$ cat config.mk
export PLATFORM = asap7
export DESIGN_NAME = top_soc
export DESIGN_NICKNAME = d
export VERILOG_FILES = /design/src/rtl/top_soc.sv
export SDC_FILE = /design/constraint.sdc
export NUM_CORES = 1
export LEC_CHECK = 0
export BUFFER_PORTS_ARGS = -buffer_cell BUFx2_ASAP7_75t_R
export CORE_MARGIN = 1.2
export CORE_UTILIZATION = 35
export CORNER = BC
export DETAILED_ROUTE_END_ITERATION = 8
export PLACE_DENSITY = 0.6
export SYNTH_ARGS = -nofsm -noshare
export SYNTH_HDL_FRONTEND = slang
export SYNTH_SLANG_ARGS = --single-unit
export TNS_END_PERCENT = 1
$ cat constraint.sdc
# times in ps, capacitances in fF
create_clock -name clk -period 600 [get_ports clk]
set_clock_uncertainty 15 [all_clocks]
set_input_delay 30 -clock clk [delete_from_list [all_inputs] [get_ports clk]]
set_output_delay 30 -clock clk [all_outputs]
set_load 1 [all_outputs]
$ cat src/rtl/top_soc.sv
// Boot-banner SoC shell: streams a fixed 16-byte ROM message over an 8N1 UART
// transmitter once after reset, then holds the line idle-high.
module top_soc #(
  parameter int unsigned CLKS_PER_BIT = 4,
  parameter int unsigned MSG_LEN      = 16
) (
  input  logic clk,
  input  logic rst_n,
  output logic uart_tx
);

  localparam int unsigned CW = (CLKS_PER_BIT > 1) ? $clog2(CLKS_PER_BIT) : 1;
  localparam logic [CW-1:0] CNT_LAST = CW'(CLKS_PER_BIT - 1);
  localparam logic [3:0]    IDX_LAST = 4'(MSG_LEN - 1);

  typedef enum logic [2:0] {
    IDLE,
    START,
    DATA,
    STOP,
    DONE
  } state_t;

  state_t        state_q, state_d;
  logic [3:0]    idx_q, idx_d;
  logic [2:0]    bit_q, bit_d;
  logic [CW-1:0] cnt_q, cnt_d;
  logic          tx_q, tx_d;

  logic [7:0]    cur_byte;
  logic [2:0]    next_bit;
  logic          period_end;

  function automatic logic [7:0] rom_byte(input logic [3:0] i);
    logic [7:0] b;
    case (i)
      4'd0:    b = 8'h48;
      4'd1:    b = 8'h65;
      4'd2:    b = 8'h6C;
      4'd3:    b = 8'h6C;
      4'd4:    b = 8'h6F;
      4'd5:    b = 8'h2C;
      4'd6:    b = 8'h20;
      4'd7:    b = 8'h52;
      4'd8:    b = 8'h49;
      4'd9:    b = 8'h53;
      4'd10:   b = 8'h43;
      4'd11:   b = 8'h2D;
      4'd12:   b = 8'h56;
      4'd13:   b = 8'h21;
      4'd14:   b = 8'h0D;
      default: b = 8'h0A;
    endcase
    return b;
  endfunction

  assign cur_byte   = rom_byte(idx_q);
  assign next_bit   = bit_q + 3'd1;
  assign period_end = (cnt_q == CNT_LAST);

  // tx_d is the level for the *next* bit period, so the line only moves on
  // the edge that starts a new bit and the output stays a plain flop.
  always_comb begin
    state_d = state_q;
    idx_d   = idx_q;
    bit_d   = bit_q;
    cnt_d   = cnt_q;
    tx_d    = tx_q;
    case (state_q)
      IDLE: begin
        state_d = START;
        cnt_d   = '0;
        tx_d    = 1'b0;
      end
      START: begin
        if (period_end) begin
          state_d = DATA;
          cnt_d   = '0;
          bit_d   = '0;
          tx_d    = cur_byte[0];
        end else begin
          cnt_d = cnt_q + CW'(1);
        end
      end
      DATA: begin
        if (period_end) begin
          cnt_d = '0;
          if (bit_q == 3'd7) begin
            state_d = STOP;
            tx_d    = 1'b1;
          end else begin
            bit_d = next_bit;
            tx_d  = cur_byte[next_bit];
          end
        end else begin
          cnt_d = cnt_q + CW'(1);
        end
      end
      STOP: begin
        if (period_end) begin
          cnt_d = '0;
          if (idx_q == IDX_LAST) begin
            state_d = DONE;
            tx_d    = 1'b1;
          end else begin
            idx_d   = idx_q + 4'd1;
            state_d = START;
            tx_d    = 1'b0;
          end
        end else begin
          cnt_d = cnt_q + CW'(1);
        end
      end
      DONE: begin
        tx_d = 1'b1;
      end
      default: begin
        state_d = IDLE;
        tx_d    = 1'b1;
      end
    endcase
  end

  always_ff @(posedge clk or negedge rst_n) begin
    if (!rst_n) begin
      state_q <= IDLE;
      idx_q   <= '0;
      bit_q   <= '0;
      cnt_q   <= '0;
      tx_q    <= 1'b1;
    end else begin
      state_q <= state_d;
      idx_q   <= idx_d;
      bit_q   <= bit_d;
      cnt_q   <= cnt_d;
      tx_q    <= tx_d;
    end
  end

  assign uart_tx = tx_q;

endmodule

# == After elaboration in Yosys (flattened, before gate mapping) ==
# Memories as Yosys holds them, arrays and structs flattened.
# Index checks and enable logic that the tools add are counted.
# totals
regBits,13
mem_bits_ro,112
input_bits,2
out_inout_bits,1
word_cells,52
memories,1
# classes
n_addsub,3
order_cmp,1
eq_ne,12
n_mux,20
bitwise,2
n_reduce_logical,8
# memory_table
memory,depth,word_bits,rd,rd_ports_with_merged_regs,wr,line_no,source
(no name shown),16,7,1,0,0,36,case (i)
# ops
operator,count
two-way mux 3 bit,8
case mux 3 bit (5 select lines),1
inequality test 2 bit (second input constant),5
equality test 3 x 2 -> 1 bit (second input constant),2
equality test 3 bit (second input constant),2
two-way mux 1 bit,6
case mux 3 bit (2 select lines),1
AND reduction 3 bit,2
AND reduction 5 bit,1
adder 4 x 1 -> 4 bit (second input constant),1
equality test 4 bit (second input constant),1
< comparator 3 x 4 -> 1 bit (second input constant),1
case mux 1 bit (4 select lines),1
case mux 2 bit (2 select lines),1
AND reduction 4 bit,1
nonzero test 2 bit,2
adder 3 x 1 -> 3 bit (second input constant),1
binary-select mux 1 bit (select 3 bit),1
equality test 3 x 1 -> 1 bit (second input constant),1
zero test 3 bit,1
OR reduction 3 bit,1
adder 2 x 1 -> 2 bit (second input constant),1
equality test 2 bit (second input constant),1
two-way mux 2 bit,1
NOT 1 bit,2

# == Longest topological paths before layout ==
# Gate-level depths: netlist of run 1.
# depth
ltp_word,6
mapped_depth,7
ltp_nobuf,6

# == Worst setup path before layout of run 1 ==
# No wires, ideal clock.
# synth_path
path_kind,reg2reg
from,reg idx_q[0]
to,reg tx_q (netlist: uart_tx)
setup_time_ps,15.2
arrival_ps,178.4
required_time_ps,569.8
slack_ps,391.3
stages_incl_launch_ff,7
path_buffers,1
period_less_slack_ps,208.7
path_cell_list,DFFASRHQNx1 > BUFx4f > OR4x1 > OA33x2 > AND3x1 > AND5x1 > AOI211x1
# synth_via
elab_chain_len,6
word_cells_on_any_way,10
cone_classes,eq/ne (1); mux (8); memory (1)
# synth_lines
item,line_no,source
start: declaration,25,"logic [3:0] idx_q, idx_d;"
start signal: assignment,133,idx_q <= idx_d;
memory (16 x 7 bit),-,
binary-select mux 1 bit (select 3 bit),93,tx_d = cur_byte[next_bit];
two-way mux 1 bit (implied by the code),93,
two-way mux 1 bit,88,if (bit_q == 3'd7) begin
two-way mux 1 bit,86,if (period_end) begin
case mux 1 bit (4 select lines) (*),69,case (state_q)
end signal: assignment,136,tx_q <= tx_d;
end: declaration,28,"logic tx_q, tx_d;"
# Mark *: on every way between the ends. The rest lies on a longest branch, timed or not. The select of a mux whose other input is x is not followed.
# A chain may end at the register's enable or synchronous reset.

# == Worst setup path in the final report of run 1 ==
# Ends and elaborated chain as after synthesis.

==> impl_metrics.toml, run 1 <==
[outcome]
status = "finished, final reports clean"

[sta]
hold_violations = 0
max_freq_ghz = 4.29
fin_crit_ps = 233
worst_pin_slew_ps = 84.7
relSlewSlack = 0.735
worst_slack_ps = 367
setup_viol = 0
tns_ps = 0
min_period_over_period = 0.388
rsz0062_at_grt = "false"
whs_ps = 6.33
slew_viol_final = 0

[routing]
wl_per_cell_um = 1.42
drc = 0
ant_nets = 0
m3_length_um = 132
drt_first_pass_iters = 4
avgViaCountPerCell = 5.96
drtIter0Drc = 28
wl_um = 255
wl_m4_um = 12
wl_m2_um = 108
num_vias = 1072

[finish]
fillers = 225
syn_to_final_growth_pct = 11.6
final_layout_size_suffix_gt1_frac = 0.246
nets = 137
diodes = 0
final_util = 0.414
layoutNonFillerInstCount = 180

[setup_path]
cp_num_buf_inv = 0
cp_slowest_stage_delay_ps = 78
cp_top_family = "flip-flops"
endpoint_kind = "flip-flop"
crit_top_cell = "AND3x1"
path_cells = "XNOR2x2 -> AND3x1 -> OA33x2 -> AND3x1 -> AND5x1 -> AOI211x1"
critical_path.slowest_cell = "DFFASRHQNx1"
worstSetupPathType = "reg -> reg"
critical_path.max_fanout = 14
cp-start-kind = "flip-flop"
worstPathArrival_ps = 244
worstPathRequired_ps = 611

[floorplanning]
fp.coreArea_um2 = 40.2
die_area_um2 = 79.7
rows = 23
io_pins = 3
start_util = 0.371
die_height_um = 8.93
die_width_um = 8.93

[synthesis]
synthTopCellsByArea = "DFFASRHQNx1 (33%), AO21x1 (6.5%), OR3x1 (6.5%)"
yosysWarnings = 1
yosys.cell_types.count = 28
ys_ff_latch = 13
synth_top_area_cell = "DFFASRHQNx1"
synth_top_area_frac = 0.330
syn_area_um2 = 14.9
synthCells = 121
yosysSeqAreaShare = 0.330
avgSynthCellArea_um2 = 0.123

[clock_network]
cts_resized = 0
h-tree-depth = 1
cts.path.max_buffers = 2
cts_root_buf = "BUFx2"
cts_tree = "built"
cts_buffers = 3
post-cts-setup-buffers = 0
clock_sinks = 13
path_clk_slew_ps = 18
clock_latency_ps = 31

[placement]
dp.cells = 172
pre_cts_ws_ps = 371
port_buffers = 2
routabilityCongestion = 0.482
dpl.hpwl_um = 184

[run]
cap_viol_max_count = 0

[global_routing]
overflow = 0
track_usage = 0.0433
grt_first_pass_wirelength_um = 453
grt_pass1_vias = 1012
grt_max_degree = 15

[hold_path]
holdCritPathClass = "in -> async"

[power]
peakVddDrop_mv = 0.802
p_leak_nw = 9.01
pwr_density_cell_nw_per_um2 = 2540
## flip-flops by register name, summed over array words and instances, names as in the netlist
signal,flops
idx_q,4
bit_q,3
state_q,3
cnt_q,2
uart_tx,1
## kinds of logic after synthesis
logic type                 after synthesis  synth area share
and+or+nand+nor                         43             0.263
AOI/OAI and AO/OA                       33             0.241
buffers and inverters                   26             0.110
DFF                                     13             0.330
xor gates and xnor gates                 4            0.0430
adders and majority gates                1           0.00880
other                                    1           0.00293
## worst min-delay path, cell delays in order
cell	delay [ps]
BUFx2	10
BUFx2	11
BUFx2	11
BUFx2	13
## per-layer routing
metal	global-route usage	share of wire	vias up
M1	-	-	433
M2	0.0988	0.42	609
M6	0	0	0
M4	0.0109	0.047	2
M5	0.00652	0.0039	0
M3	0.0922	0.52	28
M7	0	0	-
## what timing repair did
item | CTS | global route
endpoints found under the setup margin | 0 | 0
hold buffers | 4 | 0
endpoints found under the hold margin | 13 | 0
## final cells by class
class                      count  area (um2)  share of cell area
clock buffer                   4       0.292              0.0175
timing repair buffer           6       0.437              0.0263
sequential                    13        4.93               0.296
tap                           46        1.34              0.0806
inverter                      17       0.787              0.0473
multi-input combinational     81        8.30               0.498
tie                           13       0.569              0.0342
## Yosys cell counts
library cell,count
BUFx2,5
AND3x1,7
OR2x2,3
INVx3,1
OR3x1,11
OAI21x1,3
NAND2x1,9
BUFx4f,1
AOI22x1,2
AO21x1,11
DFFASRHQNx1,13
AND2x2,1
INVx2,1
OA21x2,5
XNOR2x2,4
NOR2x1,2
OA33x2,1
BUFx6f,2
BUFx3,1
OR4x1,6
OA211x2,6
TIEHIx1,1
AND4x1,3
MAJx2,1
AOI211x1,1
AND5x1,1
INVx1,15
AOI21x1,4
## per-stage QoR
stage / power [mW] / instance area, um2
after floorplan: 0.0214 / 15.4
after global placement: 0.0222 / 16.1
after detailed placement: 0.0222 / 16.1
after CTS: 0.0429 / 16.7
after global routing: 0.0445 / 16.7
final: 0.0422 / 16.7
## worst paths after layout
kind	start	to	slack, ps	depth (start not counted)
worst max-delay path	idx_q[0]	uart_tx	367	6
worst min-delay path	rst_n	uart_tx	6	4
worst max register to register	idx_q[0]	uart_tx	367	6
worst min register to register	bit_q[2]	bit_q[2]	39	1
max in group asynchronous	rst_n	idx_q[2]	524	5
min in group clk	bit_q[2]	bit_q[2]	39	1
## power breakdown
part | switching, mW | internal, mW
clock | 0.0112 | 0.00888
combinational | 0.00154 | 0.000554
sequential | 0 | 0.0200
total | 0.0127 | 0.0295
## placed cells by master (no fill, tap or decap)
master,instances
AND2x2,1
AND3x1,7
AND4x1,3
AND5x1,1
AO21x1,11
AOI211x1,1
AOI21x1,4
AOI22x1,2
BUFx2,10
DFFASRHQNx1,13
INVx1,15
INVx2,1
INVx3,1
MAJx2,1
NAND2x1,9
NOR2x1,2
OA211x2,6
OA21x2,5
OA33x2,1
OAI21x1,3
OR2x2,3
OR3x1,11
OR4x1,6
TIEHIx1,13
XNOR2x2,4
Note: power is estimated with default switching activity, not from simulation.
==> inputs of run 2 (changes only) <==
--- a/config.mk
+++ b/config.mk
@@ -5,12 +5,13 @@
 export SDC_FILE = /design/constraint.sdc
 export NUM_CORES = 1
 export LEC_CHECK = 0
+export ABC_AREA = 1
 export BUFFER_PORTS_ARGS = -buffer_cell BUFx2_ASAP7_75t_R
 export CORE_MARGIN = 1.2
 export CORE_UTILIZATION = 35
 export CORNER = BC
 export DETAILED_ROUTE_END_ITERATION = 8
-export PLACE_DENSITY = 0.6
+export PLACE_DENSITY = 0.62
 export SYNTH_ARGS = -nofsm -noshare
 export SYNTH_HDL_FRONTEND = slang
 export SYNTH_SLANG_ARGS = --single-unit
==> constraint.sdc (replaced) <==
# times in ps, capacitances in fF
create_clock -name clk -period 202 [get_ports clk]
set_clock_uncertainty 15 [all_clocks]
set_input_delay 10.1 -clock clk [delete_from_list [all_inputs] [get_ports clk]]
set_output_delay 10.1 -clock clk [all_outputs]
set_load 1 [all_outputs]
==> impl_metrics.toml, run 2 <==
[synthesis]
ys_ff_latch = 13
yosys.cell_types.count = 28
synth_top_flop_cell = "DFFASRHQNx1"
yosysMostFrequentCell = "NAND2x1"
synth_top_area_frac = 0.300
yosysWarnings = 1
yosysSeqAreaShare = 0.300
synthCells = 126
avgSynthCellArea_um2 = 0.130
synthTopCellsByArea = "DFFASRHQNx1 (30%), NAND2x1 (9.1%), AOI21x1 (7.1%)"
async_flop_share = 1.00
synthTopCellsByCount = "NAND2x1 (17), DFFASRHQNx1 (13), INVx1 (11)"
syn_area_um2 = 16.4
synth_top_area_cell = "DFFASRHQNx1"

[sta]
worst_slack_ps = 9.70
rsz0062_at_grt = "false"
max_freq_ghz = 5.20
hold_violations = 0
relSlewSlack = 0.848
setup_viol = 0
tns_ps = 0
whs_ps = 11.3
fin_crit_ps = 192
worst_pin_slew_ps = 48.5
slew_viol_final = 0
min_period_over_period = 0.952

[floorplanning]
die_height_um = 9.25
rows = 24
io_pins = 3
die_width_um = 9.25
die_area_um2 = 85.6
start_util = 0.373
fp.coreArea_um2 = 44.1

[clock_network]
clock_sinks = 13
postCtsHoldBufs = 4
cts_buffers = 3
cts_tree = "built"
post-cts-setup-buffers = 0
cts.path.max_buffers = 2
clock_latency_ps = 31
path_clk_slew_ps = 17
cts_root_buf = "BUFx2"
cts_resized = 0
h-tree-depth = 1

[routing]
drt_first_pass_iters = 2
wl_um = 228
m3_length_um = 113
avgViaCountPerCell = 5.21
drtIter0Drc = 40
ant_nets = 0
drc = 0
wl_m2_um = 103
wl_per_cell_um = 1.14
num_vias = 1042
wl_m4_um = 9

[setup_path]
path_cells = "BUFx3 -> XOR2x2 -> NAND2x1 -> NAND2x1 -> AOI21x1 -> AOI21x1 -> NAND2x1 -> AOI21x1"
cp-start-kind = "flip-flop"
worstPathRequired_ps = 205
endpoint_kind = "flip-flop"
worstSetupPathType = "reg -> reg"
r2r_setup_slack_ps = 10
critical_path.slowest_cell = "DFFASRHQNx1"
cp_top_family = "flip-flops"
worstPathArrival_ps = 195
critical_path.max_fanout = 5
cp_slowest_stage_delay_ps = 55
cp_num_buf_inv = 1

[power]
pwr_density_cell_nw_per_um2 = 6470
peakVddDrop_mv = 1.76
finalPower_mw = 0.123
p_leak_nw = 11.5

[finish]
top_regs = "idx_q x4, bit_q x3, state_q x3"
final_util = 0.433
final_area_um2 = 19.1
layout_common_cells = "NAND2x1 (17), DFFASRHQNx1 (13), TIEHIx1 (13)"
layoutNonFillerInstCount = 200
nets = 155
largest_register_ffs = 4
mostFrequentLayoutCell = "NAND2x1"
largest-register = "idx_q"
final_layout_size_suffix_gt1_frac = 0.303
diodes = 0
fillers = 229
syn_to_final_growth_pct = 16.1

[placement]
dpl.hpwl_um = 196
dp.cells = 192
routabilityCongestion = 0.486
pre_cts_ws_ps = 11.9
placed_cell_area_um2 = 18.5
port_buffers = 2

[global_routing]
grt_first_pass_wirelength_um = 424
overflow = 0
track_usage = 0.0371
grt_max_degree = 14
grt_pass1_vias = 997

[outcome]
status = "finished, final reports clean"

[hold_path]
holdCritPathClass = "in -> async"

[run]
cap_viol_max_count = 0
run 2: area by class of cell:
| cell class | instances | area, um2 | share of cell area |
|---|---|---|---|
| clock buffers | 4 | 0.292 | 0.0153 |
| inverters | 21 | 1.14 | 0.0596 |
| multi-input cells | 87 | 9.62 | 0.504 |
| flip-flops and latches | 13 | 4.93 | 0.258 |
| well taps | 48 | 1.40 | 0.0733 |
| tie cells | 13 | 0.569 | 0.0298 |
| repair buffers | 14 | 1.14 | 0.0596 |
run 2: cells by family (layout without fill, tap and decap cells):
logic type | after synthesis | count (layout) | share of synthesized area
flops | 13 | 13 | 0.300
xor+xnor | 4 | 4 | 0.0408
compound gates | 37 | 37 | 0.260
buf+inv | 25 | 39 | 0.112
simple gates | 46 | 46 | 0.285
other cells | 1 | 13 | 0.00266
run 2: per-layer routing:
metal / part of all wire / GRT usage
M2: 0.45 / 0.0842
M3: 0.50 / 0.0725
M4: 0.039 / 0.0169
M5: 0.0088 / 0.00585
M6: 0 / 0
M7: 0 / 0
run 2: power by group:
part | internal, mW | total, mW | switching (mW)
Clock | 0.0263 | 0.0576 | 0.0313
Sequential | 0.0596 | 0.0596 | 0
Combinational | 0.00164 | 0.00619 | 0.00454
Total | 0.0876 | 0.123 | 0.0358
run 2: final timing paths:
kind                       startpoint       end  cells past startpoint
max                          idx_q[1]   uart_tx                      8
min                             rst_n  cnt_q[1]                      5
max reg2reg                  idx_q[1]   uart_tx                      8
min reg2reg                  bit_q[2]  bit_q[2]                      1
max in group asynchronous       rst_n   uart_tx                      5
min in group clk             bit_q[2]  bit_q[2]                      1
run 2: worst min-delay path: cells and delay by family:
kind,cells,cell delay [ps]
buf+inv,5,70
==> inputs of run 3 (changes only) <==
--- a/config.mk
+++ b/config.mk
@@ -11,7 +11,8 @@
 export CORE_UTILIZATION = 35
 export CORNER = BC
 export DETAILED_ROUTE_END_ITERATION = 8
-export PLACE_DENSITY = 0.62
+export PLACE_DENSITY_LB_ADDON = 0.15
+export SLEW_MARGIN = 20
 export SYNTH_ARGS = -nofsm -noshare
 export SYNTH_HDL_FRONTEND = slang
 export SYNTH_SLANG_ARGS = --single-unit
==> impl_metrics.toml, run 3 (same netlist as run 2, synthesis figures left out) <==
[outcome]
status = "finished, final reports clean"

[finish]
top_regs = "idx_q x4, bit_q x3, state_q x3"
syn_to_final_growth_pct = 15.0
nets = 152
layout_common_cells = "NAND2x1 (17), DFFASRHQNx1 (13), TIEHIx1 (13)"
mostFrequentLayoutCell = "NAND2x1"
diodes = 0
largest-register = "idx_q"
final_layout_size_suffix_gt1_frac = 0.289
final_area_um2 = 18.9
largest_register_ffs = 4
fillers = 250

[routing]
drt_first_pass_iters = 2
wl_um = 244
wl_per_cell_um = 1.24
num_vias = 1029
drtIter0Drc = 18
avgViaCountPerCell = 5.22
ant_nets = 0
drc = 0

[sta]
max_freq_ghz = 5.21
tns_ps = 0
rsz0062_at_grt = "false"
worst_pin_slew_ps = 43.7
min_period_over_period = 0.949
setup_viol = 0
fin_crit_ps = 192
slew_viol_final = 0
whs_ps = 0.443
relSlewSlack = 0.864
hold_violations = 0

[setup_path]
worstSetupPathType = "reg -> reg"
r2r_setup_slack_ps = 10
critical_path.max_fanout = 7
critical_path.slowest_cell = "DFFASRHQNx1"
timing.rr.start = "idx_q[1]"
r2r_end = "uart_tx"
cp-start-kind = "flip-flop"
cp_num_buf_inv = 1
worstPathArrival_ps = 195
endpoint_kind = "flip-flop"
worstPathRequired_ps = 205
cp_slowest_stage_delay_ps = 53
path_cells = "BUFx3 -> XOR2x2 -> NAND2x1 -> NAND2x1 -> AOI21x1 -> AOI21x1 -> NAND2x1 -> AOI21x1"
cp_top_family = "flip-flops"
reg2regPathDepth = 8

[global_routing]
grt_max_degree = 14
grt_pass1_vias = 1016
track_usage = 0.0385
grt_first_pass_wirelength_um = 438
overflow = 0

[floorplanning]
io_pins = 3
die_width_um = 9.25
die_area_um2 = 85.6
fp.coreArea_um2 = 44.1
rows = 24
start_util = 0.373
die_height_um = 9.25

[run]
cap_viol_max_count = 0

[placement]
routabilityCongestion = 0.501
dpl.hpwl_um = 207
placed_cell_area_um2 = 18.4
port_buffers = 2

[power]
peakVddDrop_mv = 1.64
p_leak_nw = 11.3
pwr_density_cell_nw_per_um2 = 6500

[clock_network]
cts_buffers = 3
cts_resized = 0
h-tree-depth = 1
clock_sinks = 13
clock_latency_ps = 31
cts_root_buf = "BUFx2"
path_clk_slew_ps = 18
cts.path.max_buffers = 2
cts_tree = "built"

[hold_path]
holdCritPathClass = "in -> async"
run 3: stage by stage:
stage | worst slack [ps] | std cells | utilization | power [mW]
2_1_floorplan | 16.2 | 138 | - | 0.0636
3_3_place_gp | 13.1 | 190 | 0.417 | 0.0659
3_5_place_dp | 12.1 | 190 | 0.417 | 0.0659
4_1_cts | 9.88 | 197 | 0.429 | 0.125
5_1_grt | 2.98 | 197 | 0.429 | 0.128
6_report | 10.2 | 197 | 0.429 | 0.123
run 3: report_power, final:
part / switching (mW) / total, mW / internal, mW
Sequential: 0 / 0.0596 / 0.0596
Clock: 0.0311 / 0.0574 / 0.0263
Combinational: 0.00449 / 0.00582 / 0.00132
Total: 0.0356 / 0.123 / 0.0873
run 3: how the worst max path moves through the flow:
stage | start | to | slack [ps] | cells after the start
floorplan | idx_q[2] | uart_tx | 16 | 9
global placement | idx_q[1] | uart_tx | 13 | 8
detailed placement | idx_q[1] | uart_tx | 12 | 7
CTS | idx_q[1] | uart_tx | 10 | 7
global route | idx_q[1] | uart_tx | 3 | 7
finish | idx_q[1] | uart_tx | 10 | 8
run 3: repair_timing:
action | in CTS | in global routing
setup buffers | 0 | 0
hold buffers | 3 | 0
setup endpoints to repair | 0 | 0
endpoints found under the hold margin | 13 | 0
run 3: tightest hold or removal path: cells and delay by family:
kind / cells / cell delay (ps)
buffers and inverters: 4 / 59
run 3: area by class of cell:
class / instances / area [um2] / share of cell area
multi-input cells: 87 / 9.62 / 0.509
flip-flops and latches: 13 / 4.93 / 0.261
well taps: 48 / 1.40 / 0.0741
inverters: 21 / 1.14 / 0.0602
repair buffers: 11 / 0.948 / 0.0502
tie cells: 13 / 0.569 / 0.0301
clock buffers: 4 / 0.292 / 0.0154
run 3: routing by layer:
layer	routed length, um	track usage	vias up
M6	0	0	0
M5	1	0.00439	0
M3	127	0.0797	21
M4	12	0.0155	2
M1	-	-	432
M2	103	0.0856	574
M7	0	0	-
